<file path="src/rtl/pipe_pkg.sv">
// Shared definitions for the inter-stage pipeline registers.
// Holds the occupancy state enum used by the skid-buffered stage and the
// default control/data widths of each CPU stage boundary.
package pipe_pkg;

  // Occupancy of a skid-buffered stage: nothing, main only, main + skid.
  typedef enum logic [1:0] {
    EMPTY = 2'd0,
    HALF  = 2'd1,
    FULL  = 2'd2
  } pipe_state_e;

  // Stage boundaries that instantiate pipe_stage_reg.
  typedef enum logic [1:0] {
    STAGE_IF_ID  = 2'd0,
    STAGE_ID_EX  = 2'd1,
    STAGE_EX_MEM = 2'd2,
    STAGE_MEM_WB = 2'd3
  } pipe_stage_e;

  // IF/ID: predicted-taken + valid-instruction flags; pc 32 + instr 32.
  localparam int unsigned IFID_CTRL_W  = 2;
  localparam int unsigned IFID_DATA_W  = 64;
  // ID/EX: alu_src, branch, jump, alu_op(2), MemRead, MemWrite, RegWrite;
  // pc 32 + rs1 32 + rs2 32 + imm 32 + rd 5.
  localparam int unsigned IDEX_CTRL_W  = 8;
  localparam int unsigned IDEX_DATA_W  = 133;
  // EX/MEM: MemRead, MemWrite, RegWrite, mem_to_reg; alu 32 + store 32 + rd 5.
  localparam int unsigned EXMEM_CTRL_W = 4;
  localparam int unsigned EXMEM_DATA_W = 69;
  // MEM/WB: RegWrite, mem_to_reg; result 32 + rd 5.
  localparam int unsigned MEMWB_CTRL_W = 2;
  localparam int unsigned MEMWB_DATA_W = 37;

  // Widths used when a stage is instantiated without overrides.
  localparam int unsigned DEFAULT_CTRL_W = EXMEM_CTRL_W;
  localparam int unsigned DEFAULT_DATA_W = EXMEM_DATA_W;

  // Control-field width for a given stage boundary.
  function automatic int unsigned stage_ctrl_w(pipe_stage_e stage);
    int unsigned w;
    w = DEFAULT_CTRL_W;
    case (stage)
      STAGE_IF_ID:  w = IFID_CTRL_W;
      STAGE_ID_EX:  w = IDEX_CTRL_W;
      STAGE_EX_MEM: w = EXMEM_CTRL_W;
      STAGE_MEM_WB: w = MEMWB_CTRL_W;
      default:      w = DEFAULT_CTRL_W;
    endcase
    return w;
  endfunction

  // Data-field width for a given stage boundary.
  function automatic int unsigned stage_data_w(pipe_stage_e stage);
    int unsigned w;
    w = DEFAULT_DATA_W;
    case (stage)
      STAGE_IF_ID:  w = IFID_DATA_W;
      STAGE_ID_EX:  w = IDEX_DATA_W;
      STAGE_EX_MEM: w = EXMEM_DATA_W;
      STAGE_MEM_WB: w = MEMWB_DATA_W;
      default:      w = DEFAULT_DATA_W;
    endcase
    return w;
  endfunction

endpackage

</file>
<file path="src/rtl/pipe_stage_reg.sv">
// Pipeline-stage register with valid/ready handshake, stall and flush.
// SKID=1: two-entry skid buffer (main feeds outputs, skid is second) with
//         in_ready_o derived from registered occupancy only.
// SKID=0: single register, in_ready_o passes through from out_ready_i.
// Ports:
//   clk_i, rst_i (sync, active-high)
//   hold_i  - stall, freezes all state and blocks both transfers
//   flush_i - drops held entries and the current input
//   in_valid_i / in_ready_o / in_ctrl_i / in_data_i   - upstream side
//   out_valid_o / out_ready_i / out_ctrl_o / out_data_o - downstream side
// Control bits read as zero whenever no valid entry is presented, so a
// bubble never asserts MemRead/MemWrite/RegWrite downstream.
module pipe_stage_reg
  import pipe_pkg::*;
#(
  parameter int unsigned CTRL_W = DEFAULT_CTRL_W,
  parameter int unsigned DATA_W = DEFAULT_DATA_W,
  parameter bit          SKID   = 1'b1
) (
  input  logic              clk_i,
  input  logic              rst_i,
  input  logic              hold_i,
  input  logic              flush_i,
  input  logic              in_valid_i,
  output logic              in_ready_o,
  input  logic [CTRL_W-1:0] in_ctrl_i,
  input  logic [DATA_W-1:0] in_data_i,
  output logic              out_valid_o,
  input  logic              out_ready_i,
  output logic [CTRL_W-1:0] out_ctrl_o,
  output logic [DATA_W-1:0] out_data_o
);

  logic              in_fire;
  logic              out_fire;
  logic              head_valid;
  logic [CTRL_W-1:0] head_ctrl;
  logic [DATA_W-1:0] head_data;

  // Handshake qualification; flush and hold suppress both sides.
  assign in_fire  = in_valid_i & in_ready_o & ~flush_i;
  assign out_fire = head_valid & out_ready_i & ~hold_i & ~flush_i;

  // Head presentation with control masking for bubbles.
  assign out_valid_o = head_valid;
  assign out_ctrl_o  = head_ctrl & {CTRL_W{head_valid}};
  assign out_data_o  = head_data;

  if (SKID) begin : g_skid
    pipe_state_e       state_q;
    pipe_state_e       state_d;
    logic [CTRL_W-1:0] main_ctrl_q;
    logic [CTRL_W-1:0] main_ctrl_d;
    logic [DATA_W-1:0] main_data_q;
    logic [DATA_W-1:0] main_data_d;
    logic [CTRL_W-1:0] skid_ctrl_q;
    logic [CTRL_W-1:0] skid_ctrl_d;
    logic [DATA_W-1:0] skid_data_q;
    logic [DATA_W-1:0] skid_data_d;

    // Ready depends only on registered occupancy and the stall input.
    assign in_ready_o = (state_q != FULL) & ~hold_i;
    assign head_valid = (state_q != EMPTY);
    assign head_ctrl  = main_ctrl_q;
    assign head_data  = main_data_q;

    // State and payload registers.
    always_ff @(posedge clk_i) begin
      if (rst_i) begin
        state_q     <= EMPTY;
        main_ctrl_q <= '0;
        main_data_q <= '0;
        skid_ctrl_q <= '0;
        skid_data_q <= '0;
      end else begin
        state_q     <= state_d;
        main_ctrl_q <= main_ctrl_d;
        main_data_q <= main_data_d;
        skid_ctrl_q <= skid_ctrl_d;
        skid_data_q <= skid_data_d;
      end
    end

    // Next-state and payload steering.
    always_comb begin
      state_d     = state_q;
      main_ctrl_d = main_ctrl_q;
      main_data_d = main_data_q;
      skid_ctrl_d = skid_ctrl_q;
      skid_data_d = skid_data_q;
      if (flush_i) begin
        // Data is left stale; only control must not leak from a bubble.
        state_d     = EMPTY;
        main_ctrl_d = '0;
        skid_ctrl_d = '0;
      end else if (!hold_i) begin
        case (state_q)
          EMPTY: begin
            if (in_fire) begin
              state_d     = HALF;
              main_ctrl_d = in_ctrl_i;
              main_data_d = in_data_i;
            end
          end
          HALF: begin
            if (in_fire && out_fire) begin
              main_ctrl_d = in_ctrl_i;
              main_data_d = in_data_i;
            end else if (in_fire) begin
              state_d     = FULL;
              skid_ctrl_d = in_ctrl_i;
              skid_data_d = in_data_i;
            end else if (out_fire) begin
              state_d = EMPTY;
            end
          end
          FULL: begin
            // in_ready_o is low here, so only the drain path exists.
            if (out_fire) begin
              state_d     = HALF;
              main_ctrl_d = skid_ctrl_q;
              main_data_d = skid_data_q;
            end
          end
          default: begin
            state_d = EMPTY;
          end
        endcase
      end
    end
  end else begin : g_single
    logic              valid_q;
    logic              valid_d;
    logic [CTRL_W-1:0] ctrl_q;
    logic [CTRL_W-1:0] ctrl_d;
    logic [DATA_W-1:0] data_q;
    logic [DATA_W-1:0] data_d;

    // Accept when empty or when the head leaves this same cycle.
    assign in_ready_o = (~valid_q | out_ready_i) & ~hold_i;
    assign head_valid = valid_q;
    assign head_ctrl  = ctrl_q;
    assign head_data  = data_q;

    // Single entry register.
    always_ff @(posedge clk_i) begin
      if (rst_i) begin
        valid_q <= 1'b0;
        ctrl_q  <= '0;
        data_q  <= '0;
      end else begin
        valid_q <= valid_d;
        ctrl_q  <= ctrl_d;
        data_q  <= data_d;
      end
    end

    // Load on accept, empty on consume-without-refill, clear on flush.
    always_comb begin
      valid_d = valid_q;
      ctrl_d  = ctrl_q;
      data_d  = data_q;
      if (flush_i) begin
        valid_d = 1'b0;
        ctrl_d  = '0;
      end else if (in_fire) begin
        valid_d = 1'b1;
        ctrl_d  = in_ctrl_i;
        data_d  = in_data_i;
      end else if (out_fire) begin
        valid_d = 1'b0;
      end
    end
  end

endmodule

</file>
<file path="config.mk">
export PLATFORM = ihp-sg13g2
export DESIGN_NAME = pipe_stage_reg
export DESIGN_NICKNAME = d
export VERILOG_FILES = /design/src/rtl/pipe_pkg.sv /design/src/rtl/pipe_stage_reg.sv
export SDC_FILE = /design/constraint.sdc
export NUM_CORES = 1
export LEC_CHECK = 0
export BUFFER_PORTS_ARGS = -buffer_cell sg13g2_buf_2
export CAP_MARGIN = 10
export CORE_MARGIN = 22
export CORE_UTILIZATION = 54
export DETAILED_ROUTE_END_ITERATION = 12
export GPL_TIMING_DRIVEN = 0
export PLACE_DENSITY = 0.78
export REMOVE_ABC_BUFFERS = 1
export SYNTH_ARGS = -nofsm -noshare
export SYNTH_HDL_FRONTEND = slang
export SYNTH_SLANG_ARGS = --single-unit
</file>
<file path="constraint.sdc">
create_clock -name clk_i -period 1.29 [get_ports clk_i]
set_clock_uncertainty 0.05 [all_clocks]
set_input_delay 0.129 -clock clk_i [delete_from_list [all_inputs] [get_ports clk_i]]
set_output_delay 0.129 -clock clk_i [all_outputs]
set_load 0.05 [all_outputs]
</file>
<file path="ihp-sg13g2_excerpts/config.mk">
# Some lines of ihp-sg13g2/config.mk
# The design's config.mk overrides what is set with ?=.
export DONT_USE_CELLS += \
sg13g2_lgcp_1 \
sg13g2_sighold \
sg13g2_slgcp_1 \
sg13g2_dfrbp_2
export IO_PLACER_V ?= Metal2
export IO_PLACER_H ?= Metal3
export MIN_ROUTING_LAYER    ?= Metal2
export MAX_ROUTING_LAYER    ?= Metal5
</file>
<file path="ihp-sg13g2_excerpts/tech.lef">
# Some lines of ihp-sg13g2/lef/sg13g2_tech.lef
LAYER Metal1
  TYPE ROUTING ;
  DIRECTION HORIZONTAL ;
  PITCH 0.42 ;
  WIDTH 0.16 ;
END Metal1
LAYER Metal2
  TYPE ROUTING ;
  DIRECTION VERTICAL ;
  PITCH 0.48 ;
  WIDTH 0.20 ;
END Metal2
LAYER Metal3
  TYPE ROUTING ;
  DIRECTION HORIZONTAL ;
  PITCH 0.42 ;
  WIDTH 0.20 ;
END Metal3
LAYER Metal4
  TYPE ROUTING ;
  DIRECTION VERTICAL ;
  PITCH 0.48 ;
  WIDTH 0.20 ;
END Metal4
LAYER Metal5
  TYPE ROUTING ;
  DIRECTION HORIZONTAL ;
  PITCH 0.42 ;
  WIDTH 0.20 ;
END Metal5
# Some lines of ihp-sg13g2/lef/sg13g2_stdcell.lef
SITE CoreSite
  CLASS CORE ;
  SIZE 0.48 BY 3.78 ;
END CoreSite
</file>
<file path="ihp-sg13g2_excerpts/setRC.tcl">
# Some lines of ihp-sg13g2/setRC.tcl
# kohm/um and pF/um, for estimates until the routed wires are extracted.
set_layer_rc -layer Metal2 -resistance 2.53519E-03 -capacitance 1.69121E-04
set_layer_rc -layer Metal3 -resistance 1.54329E-03 -capacitance 1.82832E-04
set_layer_rc -layer Metal4 -resistance 6.31424E-04 -capacitance 1.66454E-04
set_layer_rc -layer Metal5 -resistance 6.84051E-04 -capacitance 8.57431E-05
set_wire_rc -signal -resistance 2.07259E-03 -capacitance 1.73072E-04
set_wire_rc -clock -resistance 2.48603E-03 -capacitance 1.44812E-04
</file>
<file path="ihp-sg13g2_excerpts/cells.lib">
/* An excerpt, not the whole library; the values are those that the flow read. Cells: for some kinds
   of gate, the type with the most total area after synthesis (run 1). It also covers part of the
   worst setup path after synthesis (run 1). Delay tables are given for some arcs of that path.
   Further tables are examples, with their first few index points only. Other cells, attributes and
   tables are omitted. */
/* ihp-sg13g2/lib/sg13g2_stdcell_typ_1p20V_25C.lib */
library (sg13g2_stdcell_typ_1p20V_25C) {
  delay_model : table_lookup;
  capacitive_load_unit (1,pf);
  leakage_power_unit : "1pW";
  time_unit : "1ns";
  voltage_unit : "1V";
  nom_temperature : 25;
  nom_voltage : 1.2;
  operating_conditions (sg13g2_stdcell_typ_1p20V_25C) {
    process : 1;
    temperature : 25;
    voltage : 1.2;
  }
  power_lut_template (POWER_7x7ds1) {
    variable_1 : input_transition_time;
    variable_2 : total_output_net_capacitance;
  }
  lu_table_template (TIMING_DELAY_7x7ds1) {
    variable_1 : input_net_transition;
    variable_2 : total_output_net_capacitance;
  }
  power_lut_template (passive_POWER_7x1ds1) {
    variable_1 : input_transition_time;
  }
  cell (sg13g2_a21oi_2) {
    area : 14.5152;
    cell_leakage_power : 228.946;
    pin (Y) {
      direction : "output";
      function : "!((A1*A2)+B1)";
    }
    pin (A1) {
      direction : "input";
      capacitance : 0.00581304;
      rise_capacitance : 0.00575811;
      fall_capacitance : 0.00586796;
    }
    pin (A2) {
      direction : "input";
      capacitance : 0.00608028;
      rise_capacitance : 0.00617136;
      fall_capacitance : 0.0059892;
    }
    pin (B1) {
      direction : "input";
      capacitance : 0.00564011;
      rise_capacitance : 0.00578165;
      fall_capacitance : 0.00549856;
    }
  }
  cell (sg13g2_buf_8) {
    area : 23.5872;
    pin (X) {
      direction : "output";
      function : "A";
      timing () {
        related_pin : "A";
        timing_sense : positive_unate;
        timing_type : combinational;
        cell_rise (TIMING_DELAY_7x7ds1) {
          index_1 ("0.0186, 0.0966, 0.174, 0.3294, 0.6408, 1.263, 2.5074");
          index_2 ("0.001, 0.1872, 0.312, 0.5184, 0.864, 1.44, 2.4");
          values ( \
            "0.0558704, 0.128711, 0.172578, 0.244419, 0.365035, 0.565099, 0.898737", \
            "0.0936785, 0.167695, 0.211413, 0.283443, 0.403843, 0.604508, 0.938082", \
            "0.118276, 0.194256, 0.23788, 0.309986, 0.430223, 0.630608, 0.964049", \
            "0.153844, 0.234287, 0.277558, 0.348997, 0.468887, 0.668695, 1.00243", \
            "0.202884, 0.292883, 0.335451, 0.406911, 0.526009, 0.725633, 1.05896", \
            "0.269509, 0.377137, 0.419155, 0.489546, 0.608051, 0.806617, 1.13888", \
            "0.359444, 0.487487, 0.536873, 0.606497, 0.725066, 0.923544, 1.25452" \
          );
        }
      }
    }
    pin (A) {
      direction : "input";
      capacitance : 0.00856578;
      rise_capacitance : 0.00870885;
      fall_capacitance : 0.00842272;
    }
  }
  cell (sg13g2_dfrbpq_1) {
    area : 48.9888;
    cell_leakage_power : 510.516;
    pin (Q) {
      direction : "output";
      function : "IQ";
      timing () {
        related_pin : "CLK";
        timing_sense : non_unate;
        timing_type : rising_edge;
        cell_rise (TIMING_DELAY_7x7ds1) {
          index_1 ("0.0186, 0.0966, 0.174, 0.3294, 0.6408, 1.263, 2.5074");
          index_2 ("0.001, 0.0234, 0.039, 0.0648, 0.108, 0.18, 0.3");
          values ( \
            "0.156312, 0.221556, 0.264872, 0.336742, 0.456284, 0.655461, 0.98727", \
            "0.193883, 0.259702, 0.303134, 0.374646, 0.494267, 0.693571, 1.02603", \
            "0.219552, 0.28525, 0.328671, 0.400172, 0.519756, 0.718981, 1.05283", \
            "0.258003, 0.323679, 0.367198, 0.438686, 0.558207, 0.75734, 1.0894", \
            "0.313349, 0.378983, 0.422406, 0.494019, 0.613563, 0.812697, 1.14462", \
            "0.389671, 0.455303, 0.498808, 0.570266, 0.689911, 0.889149, 1.22102", \
            "0.492522, 0.55849, 0.601935, 0.673454, 0.793027, 0.992345, 1.32417" \
          );
        }
      }
    }
    pin (CLK) {
      direction : "input";
      capacitance : 0.00276968;
      rise_capacitance : 0.00296935;
      fall_capacitance : 0.00253673;
      internal_power () {
        rise_power (passive_POWER_7x1ds1) {
          index_1 ("0.0186, 0.0966");
          values ( \
            "0.0110468, 0.0106605" \
          );
        }
      }
    }
    pin (D) {
      direction : "input";
      capacitance : 0.00141962;
      rise_capacitance : 0.00140953;
      fall_capacitance : 0.00142972;
    }
    pin (RESET_B) {
      direction : "input";
      capacitance : 0.00508666;
      rise_capacitance : 0.00509659;
      fall_capacitance : 0.00507838;
    }
    ff (IQ,IQN) {
      clear : "RESET_B'";
      clocked_on : "CLK";
      next_state : "D";
    }
  }
  cell (sg13g2_mux2_2) {
    area : 19.9584;
    cell_leakage_power : 309.292;
    pin (X) {
      direction : "output";
      function : "(!S*A0)+(S*A1)";
    }
    pin (A0) {
      direction : "input";
      capacitance : 0.00277208;
      rise_capacitance : 0.00281155;
      fall_capacitance : 0.0027326;
    }
    pin (A1) {
      direction : "input";
      capacitance : 0.00287527;
      rise_capacitance : 0.00291488;
      fall_capacitance : 0.00283566;
    }
    pin (S) {
      direction : "input";
      capacitance : 0.00504218;
      rise_capacitance : 0.0050886;
      fall_capacitance : 0.00499575;
    }
  }
  cell (sg13g2_nor3_2) {
    area : 16.3296;
    cell_leakage_power : 185.71;
    pin (Y) {
      direction : "output";
      function : "!(A+B+C)";
      internal_power () {
        related_pin : "C";
        rise_power (POWER_7x7ds1) {
          index_1 ("0.0186, 0.0966, 0.174");
          index_2 ("0.001, 0.0468, 0.078");
          values ( \
            "0.00614623, 0.00696937, 0.00694543", \
            "0.00595836, 0.0064926, 0.00653932", \
            "0.00624392, 0.00629698, 0.00667679" \
          );
        }
      }
    }
    pin (A) {
      direction : "input";
      capacitance : 0.00575969;
      rise_capacitance : 0.00569391;
      fall_capacitance : 0.00582547;
    }
    pin (B) {
      direction : "input";
      capacitance : 0.0057518;
      rise_capacitance : 0.00575015;
      fall_capacitance : 0.00575344;
    }
    pin (C) {
      direction : "input";
      capacitance : 0.00557185;
      rise_capacitance : 0.00574315;
      fall_capacitance : 0.00540054;
    }
  }
}
</file>
After elaboration in Yosys (flattened, before gate mapping)
Index checks and enable logic that the tools add are counted. W data, S select, Z words.

Flip-flop bits (word level): 148. Input port bits: 79. Output and inout port bits: 75. Logic and storage cells: 47.

Eq/ne operators: 8. Mux-type cells: 14. Bitwise gates (word level): 10. Reduce and logical (&&, ||, !) cells: 10.

Operators with widths (number): $mux W69 (3); $pmux W69 S3 (1); $reduce_and A5 Y1 (3); $mux W4 (3); $pmux W4 S3 (1); $mux W2 (5); $ne A2 B2 Y1 const B (5); $and A1 B1 Y1 (6); $pmux W2 S3 (1); $reduce_and A6 Y1 (1); $and A4 B4 Y4 (1); $reduce_and A4 Y1 (1); $ne A3 B3 Y1 const B (1); $not A1 Y1 (3); $reduce_bool A3 Y1 (1); $eq A2 B1 Y1 const B (1); $eq A2 B2 Y1 const B (1); $logic_not A2 Y1 (1); $reduce_bool A2 Y1 (1); $reduce_or A2 Y1 (1); $logic_and A1 B1 Y1 (1).

Logic depth before layout (Yosys ltp)
Gate-level depths: netlist (run 1).

Depth in word-level cells: 8. Mapped depth: 8. Gate-level depth less buffers: 4.

Worst setup path before layout (run 1)
No wires, ideal clock.

Kind: register to output. Start: register g_skid.state_q[0]. End: output in_ready_o. Data arrival time: 0.892 ns. Required time: 1.111 ns. Slack: 0.219 ns. Cell stages (with the launch flop): 5. Path buffers: 2. Cell sequence: dfrbpq_1 > nand2b_2 > buf_8 > buf_8 > nor2b_1.

Word-level cells in the longest chain between the ends: 2.

Ends and longest elaborated chain: start: declaration (RTL line pipe_stage_reg.sv:50) `pipe_state_e state_q;`; start signal: assignment (RTL line pipe_stage_reg.sv:76) `state_q <= state_d;`; $ne A2 B2 Y1 (RTL line pipe_stage_reg.sv:62) `assign in_ready_o = (state_q != FULL) & ~hold_i;`; $and A1 B1 Y1 (RTL line pipe_stage_reg.sv:62); end: declaration (RTL line pipe_stage_reg.sv:25) `output logic in_ready_o,`.

No other way between the ends.

Final worst setup path (run 1)
Same ends and word-level chain as after synthesis.

Cells and area after synthesis (run 1), for the excerpt's cell types
Cells by type: dfrbpq_1 (number 148, area 7250.3 um^2); nor3_2 (number 118, area 1926.9 um^2); mux2_2 (number 69, area 1377.1 um^2); a21oi_2 (number 70, area 1016.1 um^2); buf_8 (number 43, area 1014.2 um^2); types not in the excerpt (26) (number 325, area 3559.8 um^2); all cells (number 773, area 16144.5 um^2).

Worst setup path after synthesis (run 1), arc by arc
No wires, ideal clock.

Kind: register to output. Launch clock arrival: 0.0000 ns.

Arcs: dfrbpq_1 (pins CLK -> Q, transitions rise -> rise, input transition 0.0000 ns, fanout 2, output load 0.0196 pF, arc delay 0.2013 ns); nand2b_2 (pins A_N -> Y, transitions rise -> rise, input transition 0.0884 ns, fanout 2, output load 0.0114 pF, arc delay 0.1188 ns); buf_8 (pins A -> X, transitions rise -> rise, input transition 0.0429 ns, fanout 10, output load 0.1071 pF, arc delay 0.1094 ns); buf_8 (pins A -> X, transitions rise -> rise, input transition 0.0664 ns, fanout 10, output load 0.0481 pF, arc delay 0.0976 ns); nor2b_1 (pins B_N -> Y, transitions rise -> rise, input transition 0.0390 ns, fanout 1, output load 0.0500 pF, arc delay 0.3652 ns).

Data arrival time: 0.8923 ns. Required time: 1.1110 ns. Slack: 0.2187 ns.

==> flow_metrics.env, run 1 <==
export IMPL_synth_area_mm2=0.0161
export IMPL_dpl_hpwl_um=25600
export IMPL_num_rows=45
export IMPL_drtPass1Iterations=5
export IMPL_core_mm2=0.0294
export IMPL_p_clk_share_pct=41.0
export IMPL_status="complete, but fails checks"
export IMPL_p_sw_mw=2.48
export IMPL_min_to="out_data_o[40]"
export IMPL_dp_worst_setup_slack_ns=-0.683
export IMPL_relSlewSlack_pct=87.6
export IMPL_synth_area_per_cell_um2=20.9
export IMPL_r2r_cells=9
export IMPL_cts_root_buf="buf_8"
export IMPL_io_buffers=153
export IMPL_worstReg2RegStart="g_skid.state_q[0]"
export IMPL_final_max_slew_viol_count=0
export IMPL_setup_viol=17
export IMPL_drv_fanout=1
export IMPL_end_kind="output pin"
export IMPL_fin_crit_sh_pct=107
export IMPL_cts_sinks=148
export IMPL_drc=0
export IMPL_violations="max-fanout violations, negative setup slack"
export IMPL_ys_seq_area_share_pct=44.9
export IMPL_p_per_area_mw_per_mm2=605
export IMPL_min_path_cells=3
export IMPL_cts_made_buffers=49
export IMPL_critPathArrivalTime_ns=1.20
export IMPL_yosys_area_top_type_share_pct=44.9
export IMPL_p_total_mw=13.2
export IMPL_vias=7337
export IMPL_die_area_mm2=0.0470
export IMPL_area_delta_synth_final_pct=34.7
export IMPL_worstSetupStartpointType="flip-flop"
export IMPL_post_drt_wl_per_cell_um=29.5
export IMPL_crit_fanout=5
export IMPL_io_pins=154
export IMPL_final_cell_count_no_fill=1283
export IMPL_htreeDepth=5
export IMPL_yosysWarnings=1
export IMPL_clk_pin_slew_worst_paths_ns=0.03
export IMPL_grt_util_all_layers_pct=10.3
export IMPL_path_class="flip-flop to output pin"
export IMPL_cts_tree="done"
export IMPL_hold_slack_ns=0.101
export IMPL_die_w_um=217
export IMPL_placedCellCount=1111
export IMPL_min_delay_start="rst_i"
export IMPL_gp_congestion=0.548
export IMPL_antenna_found_initial=0
export IMPL_required_ns=1.11
export IMPL_p_leak_nw=692
export IMPL_seqPwrFrac_pct=48.7
export IMPL_max_freq_ghz=0.723
export IMPL_reg2reg_setup_slack_ns=-0.06
export IMPL_grt_ovfl_total=0
export IMPL_synth_seq_cells=148
export IMPL_routed_wl_um=37800
export IMPL_via_per_inst=5.72
export IMPL_hold_violations=0
export IMPL_ant_nets=0
export IMPL_maxCapViolCount=0
export IMPL_taps=0
export IMPL_tightest_slew_ns=0.312
export IMPL_synth_area_top_cells="dfrbpq_1 45%, nor3_2 12%, mux2_2 8.5%"
export IMPL_p_int_mw=10.7
export IMPL_drtIter0Drc=339
export IMPL_hp_class="primary input to flip-flop"
export IMPL_power_switching_share_pct=18.8
export IMPL_rsz0062_at_grt="true"
export IMPL_clk_insertion_delay_late_ns=0.37
export IMPL_synth_top_cell_by_area="dfrbpq_1"
export IMPL_fin_crit_ns=1.38
export IMPL_grt_max_degree=17
export IMPL_setup_slack_ns=-0.0939
export IMPL_drive_gt1_share_pct=44.5
export IMPL_final_nets=1352
export IMPL_die_height_um=217
export IMPL_grt_pass1_vias=7465
export IMPL_p_comb_share_pct=10.3
export IMPL_max_clock_path_buffers=3
export IMPL_ys_types=31
export IMPL_num_antenna_cells=0
export IMPL_utilization_pct=74.0
export IMPL_ir_drop_uv=7460
export IMPL_reg2reg_to="g_skid.main_ctrl_q[1]"
export IMPL_initial_core_util_pct=54.9
export IMPL_synthCells=773
export IMPL_grt_pass1_wl_um=55600
export IMPL_layout_common_cells="170 x buf_2, 148 x tiehi, 146 x dfrbpq_1, 131 x nand2_1, 128 x nor3_2"
export IMPL_final_common_cell="buf_2"
-- final cells by class --
type                            instances  area (µm²)
Timing Repair Buffer                  380        4980
Fill cell                            1159        7640
Sequential cell                       148        7250
Tie cell                              148        1070
Clock buffer                           49        1500
Multi-Input combinational cell        543        6860
Clock inverter                         12        65.3
Inverter                                3        16.3
-- critical path, cell delays in order (launching register included) --
cell and delay [ns]:
dfrbpq_2 0.19, buf_8 0.08, nand2b_2 0.15, buf_8 0.11, buf_16 0.07, buf_16 0.07
nor2b_2 0.08, buf_8 0.09
-- cells in the mapped netlist --
master and instances:
dfrbpq_1 148, nand2_1 131, nor3_2 118, a21oi_1 79
a21oi_2 70, mux2_2 69, buf_8 43, nor3_1 29
buf_16 21, nand2_2 16, buf_1 7, nor2b_1 7
buf_2 4, mux2_1 4, buf_4 3, inv_1 3
nand2b_1 3, o21ai_1 3, nor2_1 2, nor2_2 2
a22oi_1 1, and3_1 1, and4_2 1, nand2b_2 1
nand3b_1 1, nand4_1 1, nor2b_2 1, nor4_1 1
or2_1 1, or2_2 1, tiehi 1
-- flip-flops by register name, summed over array words and instances, names as in the netlist --
| register | cells |
|---|---|
| g_skid.main_ctrl_q | 4 |
| g_skid.skid_ctrl_q | 4 |
| g_skid.skid_data_q | 69 |
| g_skid.state_q | 2 |
| out_data_o | 69 |
-- power by group through the flow --
stage | logic, mW | clock network (mW) | registers [mW]
5_1_grt | 1.44 | 5.65 | 6.42
3_5_place_dp | 0.990 | 0 | 6.46
6_report | 1.36 | 5.39 | 6.41
3_3_place_gp | 0.963 | 0 | 6.46
4_1_cts | 1.19 | 5.40 | 6.41
2_1_floorplan | 0.445 | 0 | 6.63
-- kinds of logic after synthesis --
logic type | count (synthesis) | synth area share, %
muxes | 73 | 8.98
other | 1 | 0.0450
AOI/OAI and AO/OA | 153 | 11.0
buffers and inverters | 81 | 13.1
DFF | 148 | 44.9
and+or+nand+nor | 317 | 22.0
-- metal layers --
metal | wire length, µm | up-vias | global-route usage (%)
Metal5 | 13 | - | 0
Metal4 | 1520 | 2 | 0.253
Metal3 | 15600 | 210 | 15.2
Metal2 | 20700 | 3456 | 27.1
Metal1 | - | 3669 | -
-- worst max-delay path by stage --
stage | from | to | slack, ns | cells past startpoint
6_report | g_skid.state_q[0] | in_ready_o | -0.09 | 7
5_1_grt | g_skid.state_q[0] | in_ready_o | -0.14 | 7
4_1_cts | g_skid.state_q[0] | in_ready_o | -0.09 | 7
3_3_place_gp | g_skid.state_q[1] | out_data_o[31] | -4.55 | 4
2_1_floorplan | g_skid.state_q[1] | out_data_o[31] | -2.87 | 4
3_5_place_dp | g_skid.state_q[1] | out_data_o[31] | -0.68 | 9
-- metrics by stage --
step / TNS, ns / area [µm²]
2_1_floorplan: -300.69 / 15100
3_3_place_gp: -557.76 / 16500
3_5_place_dp: -56.17 / 17300
4_1_cts: -0.199 / 20800
5_1_grt: -3.51 / 21800
6_report: -0.400 / 21800
-- what timing repair did --
item	CTS	global route
pin swaps	1	22
setup endpoints to repair	147	108
setup buffers	12	26
gates resized for setup	113	82
endpoints found under the hold margin	88	0
hold buffers	76	0
Note: power is estimated with default switching activity, not from simulation.
==> run 2, diff against run 1 <==
--- a/config.mk
+++ b/config.mk
@@ -5,14 +5,16 @@
 export SDC_FILE = /design/constraint.sdc
 export NUM_CORES = 1
 export LEC_CHECK = 0
+export ABC_AREA = 1
 export BUFFER_PORTS_ARGS = -buffer_cell sg13g2_buf_2
 export CAP_MARGIN = 10
 export CORE_MARGIN = 22
 export CORE_UTILIZATION = 54
 export DETAILED_ROUTE_END_ITERATION = 12
 export GPL_TIMING_DRIVEN = 0
-export PLACE_DENSITY = 0.78
+export PLACE_DENSITY = 0.79
 export REMOVE_ABC_BUFFERS = 1
+export SETUP_SLACK_MARGIN = 0.4
 export SYNTH_ARGS = -nofsm -noshare
 export SYNTH_HDL_FRONTEND = slang
 export SYNTH_SLANG_ARGS = --single-unit
==> run 2 against run 1 <==
The flow still finishes with violations (max-fanout violations, negative setup slack). Global-route usage increased by 5.1 points. Critical path type is now flip-flop to flip-flop. Largest cell class is now buffers. Routed wire length increased by 51%. Highest routed layer unchanged. Power increased by 11%. Register-to-register slack got worse by 0.51 ns. Critical endpoint is now g_skid.state_q[1]. Clock-buffer cell count unchanged. Non-clock buffer count increased by 54. Area after synthesis decreased by 14%. Critical path depth increased by 9.
==> flow_metrics.env, run 2 <==
export IMPL_status="complete, but fails checks"
export IMPL_violations="max-fanout violations, negative setup slack"
export IMPL_cts_tree="done"
export IMPL_final_common_cell="a21oi_1"
export IMPL_synth_area_top_cells="dfrbpq_1 52%, a21oi_1 14%, nor2_1 8.0%"
export IMPL_num_rows=42
export IMPL_p_total_mw=14.6
export IMPL_grt_util_all_layers_pct=15.4
export IMPL_max_clock_path_buffers=3
export IMPL_cts_root_buf="buf_8"
export IMPL_final_cell_count_no_fill=1497
export IMPL_p_comb_share_pct=15.6
export IMPL_grt_max_degree=17
export IMPL_ctsHoldBuffers=74
export IMPL_grt_pass1_wl_um=72300
export IMPL_setup_slack_ns=-0.567
export IMPL_clk_pin_slew_worst_paths_ns=0.03
export IMPL_final_nets=1566
export IMPL_synth_seq_cells=148
export IMPL_drtIter0Drc=1254
export IMPL_tns_ns=-44.63
export IMPL_crit_fanout=3
export IMPL_p_leak_nw=434
export IMPL_utilization_pct=94.3
export IMPL_die_w_um=204
export IMPL_ant_nets=0
export IMPL_routed_wl_um=57000
export IMPL_fin_crit_ns=1.86
export IMPL_drc=0
export IMPL_seqPwrFrac_pct=45.4
export IMPL_ir_drop_uv=8010
export IMPL_wl_metal4_um=9530
export IMPL_power_switching_share_pct=22.6
export IMPL_drive_gt1_share_pct=29.7
export IMPL_initial_core_util_pct=54.7
export IMPL_relSlewSlack_pct=89.0
export IMPL_synth_area_per_cell_um2=14.9
export IMPL_placedCellCount=1286
export IMPL_grt_ovfl_total=0
export IMPL_top_layer_used="Metal5"
export IMPL_maxCapViolCount=0
export IMPL_htreeDepth=5
export IMPL_grt_pass1_vias=9374
export IMPL_path_class="flip-flop to flip-flop"
export IMPL_core_mm2=0.0254
export IMPL_final_max_slew_viol_count=0
export IMPL_tightest_slew_ns=0.276
export IMPL_p_sw_mw=3.30
export IMPL_hold_violations=0
export IMPL_ys_types=19
export IMPL_synth_area_mm2=0.0139
export IMPL_synth_top_cell_by_area="dfrbpq_1"
export IMPL_post_drt_wl_per_cell_um=38.1
export IMPL_fin_crit_sh_pct=144
export IMPL_p_per_area_mw_per_mm2=610
export IMPL_p_clk_share_pct=39.0
export IMPL_cts_made_buffers=49
export IMPL_cts_sinks=148
export IMPL_rsz0062_at_grt="true"
export IMPL_yosysWarnings=1
export IMPL_ys_flop_type="dfrbpq_1"
export IMPL_antenna_found_initial=0
export IMPL_end_kind="flip-flop"
export IMPL_worstSetupStartpointType="flip-flop"
export IMPL_hold_slack_ns=0.0446
export IMPL_wl_metal2_um=25600
export IMPL_ys_seq_area_share_pct=52.2
export IMPL_final_cell_area_mm2=0.0239
export IMPL_area_delta_synth_final_pct=72.2
export IMPL_drtPass1Iterations=5
export IMPL_dpl_hpwl_um=23200
export IMPL_io_buffers=153
export IMPL_die_height_um=204
export IMPL_critPathArrivalTime_ns=2.07
export IMPL_wl_metal3_um=21600
export IMPL_gp_congestion=0.542
export IMPL_die_area_mm2=0.0418
export IMPL_p_int_mw=11.3
export IMPL_required_ns=1.50
export IMPL_hp_class="primary input to flip-flop"
export IMPL_via_per_inst=6.77
export IMPL_vias=10100
export IMPL_yosys_cell_count_top_type="a21oi_1"
export IMPL_layout_common_cells="194 x a21oi_1, 148 x tiehi, 137 x dfrbpq_1, 122 x buf_8, 112 x nor2_1"
export IMPL_setup_viol=154
export IMPL_clk_insertion_delay_late_ns=0.38
export IMPL_dp_worst_setup_slack_ns=-0.843
export IMPL_synth_common_cells="215 x a21oi_1, 154 x nor2_1, 148 x dfrbpq_1"
export IMPL_yosys_area_top_type_share_pct=52.2
export IMPL_max_freq_ghz=0.538
export IMPL_synthCells=934
export IMPL_drv_fanout=1
export IMPL_num_antenna_cells=0
export IMPL_post_dp_cell_area_mm2=0.0163
export IMPL_io_pins=154
export IMPL_num_fill_cells=446
export IMPL_taps=0
run 2: timing repair:
| action | in CTS | in global routing |
|---|---|---|
| pin swaps | 57 | 11 |
| setup buffers | 67 | 9 |
| endpoints found under the setup margin | 223 | 221 |
| gates resized for setup | 467 | 96 |
| hold endpoints to repair | 91 | 1 |
run 2: cell families (layout without fill, tap and decap cells):
| kind of cell | Yosys count | after routing | synth area share (%) |
|---|---|---|---|
| DFF | 148 | 148 | 52.2 |
| buffers and inverters | 167 | 583 | 10.5 |
| and+or+nand+nor | 329 | 329 | 18.4 |
| other | 1 | 148 | 0.0522 |
| AOI/OAI and AO/OA | 289 | 289 | 18.9 |
run 2: cell type report:
| class | count | area (µm²) | share of cell area (%) |
|---|---|---|---|
| timing repair buffer | 434 | 7930 | 33.2 |
| sequential | 148 | 7270 | 30.4 |
| tie | 148 | 1070 | 4.49 |
| clock buffer | 49 | 1500 | 6.29 |
| clock inverter | 12 | 65.3 | 0.273 |
| multi-input combinational | 618 | 5560 | 23.3 |
| inverter | 88 | 513 | 2.15 |
run 2: worst paths after layout:
path | from | cells past startpoint | slack [ns] | end
min | flush_i | 4 | 0.04 | g_skid.main_ctrl_q[1]
max reg2reg | g_skid.state_q[1] | 16 | -0.57 | g_skid.state_q[1]
min reg2reg | out_data_o[28] | 2 | 0.24 | out_data_o[28]
max | g_skid.state_q[1] | 16 | -0.57 | g_skid.state_q[1]
run 2: critical path, cell delays in order (launching register included):
cell      delay, ns
dfrbpq_2       0.20
buf_1          0.11
buf_1          0.11
nor2_2         0.09
nor2_1         0.09
nand2_1        0.11
nand2_2        0.06
nand2_2        0.07
buf_1          0.08
buf_1          0.07
buf_1          0.09
buf_1          0.09
buf_1          0.09
nor2_2         0.10
nand3_1        0.18
nand2_2        0.09
nor2b_2        0.06
run 2: layer usage:
layer	GRT usage, %	vias to the layer above
Metal1	-	4168
Metal2	40.1	4793
Metal3	21.1	1097
Metal4	3.05	81
Metal5	0	-
run 2: power by group through the flow:
stage	registers, mW	clock network, mW	logic, mW
after floorplan	6.92	0	0.495
after global placement	6.60	0	1.23
after detailed placement	6.61	0	1.21
after CTS	6.60	5.38	1.96
after global routing	6.63	5.82	2.37
final	6.63	5.68	2.28
==> run 3, diff against run 2 <==
==> constraint.sdc (replaced) <==
create_clock -name clk_i -period 2 [get_ports clk_i]
set_clock_uncertainty 0.05 [all_clocks]
set_input_delay 0.2 -clock clk_i [delete_from_list [all_inputs] [get_ports clk_i]]
set_output_delay 0.2 -clock clk_i [all_outputs]
set_load 0.05 [all_outputs]
==> run 3 against run 2 <==
Critical path depth grew 1. Routed wire length shrank 39%. Critical endpoint unchanged. Combinational power shrank 58%. The run ends with max-fanout violations unresolved. Clock power shrank 39%. Power shrank 41%. Highest routed layer unchanged. Sequential power shrank 36%. Global-route usage shrank 4.7 points. Largest cell class is now sequential cells. Via count shrank 21%. Cell area shrank 18%.
==> flow_metrics.env, run 3 (synthesis results as in run 2) <==
export IMPL_final_common_cell="a21oi_1"
export IMPL_final_max_slew_viol_count=0
export IMPL_clk_insertion_delay_late_ns=0.37
export IMPL_critPathMaxStageDelay_ns=0.22
export IMPL_drc=0
export IMPL_slowest_stage="dfrbpq_2"
export IMPL_tns_ns=0
export IMPL_drv_fanout=1
export IMPL_startpoint="g_skid.state_q[0]"
export IMPL_reg2reg_setup_slack_ns=0.38
export IMPL_num_rows=42
export IMPL_p_per_area_mw_per_mm2=443
export IMPL_num_antenna_cells=0
export IMPL_hold_violations=0
export IMPL_setup_viol=0
export IMPL_r2r_cells=17
export IMPL_drive_gt1_share_pct=18.7
export IMPL_hp_class="primary input to flip-flop"
export IMPL_crit_buf_inv=10
export IMPL_p_clk_share_pct=40.0
export IMPL_dp_worst_setup_slack_ns=-0.133
export IMPL_min_path_cells=3
export IMPL_min_delay_start="in_data_i[42]"
export IMPL_dpl_hpwl_um=23200
export IMPL_taps=0
export IMPL_ant_nets=0
export IMPL_htreeDepth=5
export IMPL_clk_pin_slew_worst_paths_ns=0.03
export IMPL_maxCapViolCount=0
export IMPL_layout_common_cells="215 x a21oi_1, 182 x buf_2, 153 x nor2_1, 148 x tiehi, 146 x dfrbpq_1"
export IMPL_power_switching_share_pct=19.8
export IMPL_io_buffers=153
export IMPL_cts_root_buf="buf_8"
export IMPL_io_pins=154
export IMPL_path_class="flip-flop to flip-flop"
export IMPL_routed_wl_um=34600
export IMPL_antenna_found_initial=0
export IMPL_p_leak_nw=523
export IMPL_final_nets=1503
export IMPL_required_ns=2.19
export IMPL_cts_made_buffers=49
export IMPL_violations="max-fanout violations"
export IMPL_area_delta_synth_final_pct=40.5
export IMPL_grt_ovfl_total=0
export IMPL_path_common_cell="buf_1"
export IMPL_gp_congestion=0.542
export IMPL_initial_core_util_pct=54.7
export IMPL_via_per_inst=5.58
export IMPL_relSlewSlack_pct=91.1
export IMPL_p_comb_share_pct=11.0
export IMPL_tightest_slew_ns=0.222
export IMPL_vias=7995
export IMPL_worstReg2RegStart="g_skid.state_q[0]"
export IMPL_min_to="g_skid.skid_data_q[42]"
export IMPL_ir_drop_uv=14600
export IMPL_drtIter0Drc=541
export IMPL_seqPwrFrac_pct=49.0
export IMPL_cts_tree="done"
export IMPL_worstSetupStartpointType="flip-flop"
export IMPL_end_kind="flip-flop"
export IMPL_p_total_mw=8.65
export IMPL_max_freq_ghz=0.616
export IMPL_grt_max_degree=17
export IMPL_drtPass1Iterations=5
export IMPL_p_int_mw=6.94
export IMPL_core_mm2=0.0254
export IMPL_fin_crit_ns=1.62
export IMPL_grt_pass1_vias=7907
export IMPL_setup_slack_ns=0.376
export IMPL_die_area_mm2=0.0418
export IMPL_die_w_um=204
export IMPL_grt_util_all_layers_pct=10.8
export IMPL_crit_fanout=4
export IMPL_rsz0062_at_grt="true"
export IMPL_grt_pass1_wl_um=52500
export IMPL_p_sw_mw=1.71
export IMPL_cts_sinks=148
export IMPL_max_clock_path_buffers=3
export IMPL_path_cells="inv_4, nand2_2, buf_8, buf_16, nand3_1, buf_1, buf_1, buf_1, buf_1, buf_1, buf_1, buf_1, nor2b_2, nor2_2, nand2_1, nand2_1, nor2b_1"
export IMPL_fin_crit_sh_pct=81.2
export IMPL_reg2reg_to="g_skid.state_q[1]"
export IMPL_status="complete, but fails checks"
export IMPL_die_height_um=204
export IMPL_post_drt_wl_per_cell_um=24.1
export IMPL_critPathArrivalTime_ns=1.82
export IMPL_cp_top_family="buffers and inverters"
-- run 3: cell types whose count changed in the layout (fill, tap and decap cells not counted), moves of 5 or more --
| cell | change |
|---|---|
| a21oi_1 | +21 |
| nand2_2 | -25 |
| buf_8 | -80 |
| dfrbpq_1 | +9 |
| nor2_2 | -41 |
| a21oi_2 | -21 |
| nor2_1 | +41 |
| buf_2 | +84 |
| nand2_1 | +25 |
| buf_16 | -58 |
| buf_4 | -20 |
| dlygate4sd3_1 | -5 |
| dfrbpq_2 | -9 |
| buf_1 | +16 |
-- run 3: worst reg2reg max path, stage by stage (launching register included) --
cell      delay [ns]
dfrbpq_2        0.22
inv_4           0.04
nand2_2         0.04
buf_8           0.08
buf_16          0.07
nand3_1         0.11
buf_1           0.12
buf_1           0.07
buf_1           0.06
buf_1           0.06
buf_1           0.06
buf_1           0.06
buf_1           0.07
nor2b_2         0.08
nor2_2          0.08
nand2_1         0.08
nand2_1         0.04
nor2b_1         0.10
-- run 3: worst max-delay path by stage --
| stage | endpoint | slack, ns | cells past startpoint |
|---|---|---|---|
| finish | g_skid.state_q[1] | 0.38 | 17 |
| global route | g_skid.state_q[1] | 0.28 | 17 |
| CTS | out_data_o[65] | 0.39 | 15 |
| detailed placement | out_data_o[11] | -0.13 | 15 |
| global placement | g_skid.main_ctrl_q[0] | -4.48 | 7 |
| floorplan | g_skid.main_ctrl_q[0] | -2.18 | 7 |
-- run 3: cell type report --
type                            count  area [µm²]
Tie cell                          148        1070
Sequential cell                   148        7250
Clock inverter                     12        65.3
Clock buffer                       49        1500
Timing Repair Buffer              371        3920
Inverter                           88         492
Multi-Input combinational cell    618        5200
Fill cell                        1042        5870
-- run 3: what timing repair did --
action | in CTS | in global routing
setup endpoints to repair | 76 | 101
endpoints found under the hold margin | 69 | 0
setup buffers | 11 | 7
resized for setup | 48 | 42
pin swaps | 3 | 1
hold buffers | 69 | 0
-- run 3: routing by layer --
layer / part of all wire [%] / wire (µm) / global-route usage [%]
Metal2: 55 / 18900 / 28.6
Metal3: 40 / 13900 / 15.7
Metal4: 5.0 / 1740 / 0.266
Metal5: 0.14 / 47 / 0
-- run 3: stage by stage --
| stage | hold slack [ns] | area [µm²] | util, % | std cells |
|---|---|---|---|---|
| after CTS | 0.000852 | 19300 | 76.1 | 1427 |
| after floorplan | 0.219 | 14000 | - | 1002 |
| after global placement | 0.224 | 15400 | 60.6 | 1155 |
| final | 0.0193 | 19500 | 76.9 | 1434 |
| after detailed placement | 0.227 | 16300 | 64.3 | 1286 |
| after global routing | 0.00400 | 19500 | 76.9 | 1434 |
-- run 3: power by group through the flow --
stage          sequential (mW)  combinational [mW]  clock [mW]
5_1_grt                   4.24                1.03        3.64
3_5_place_dp              4.27               0.781           0
3_3_place_gp              4.26               0.790           0
6_report                  4.24               0.950        3.46
4_1_cts                   4.23               0.908        3.47
2_1_floorplan             4.46               0.319           0
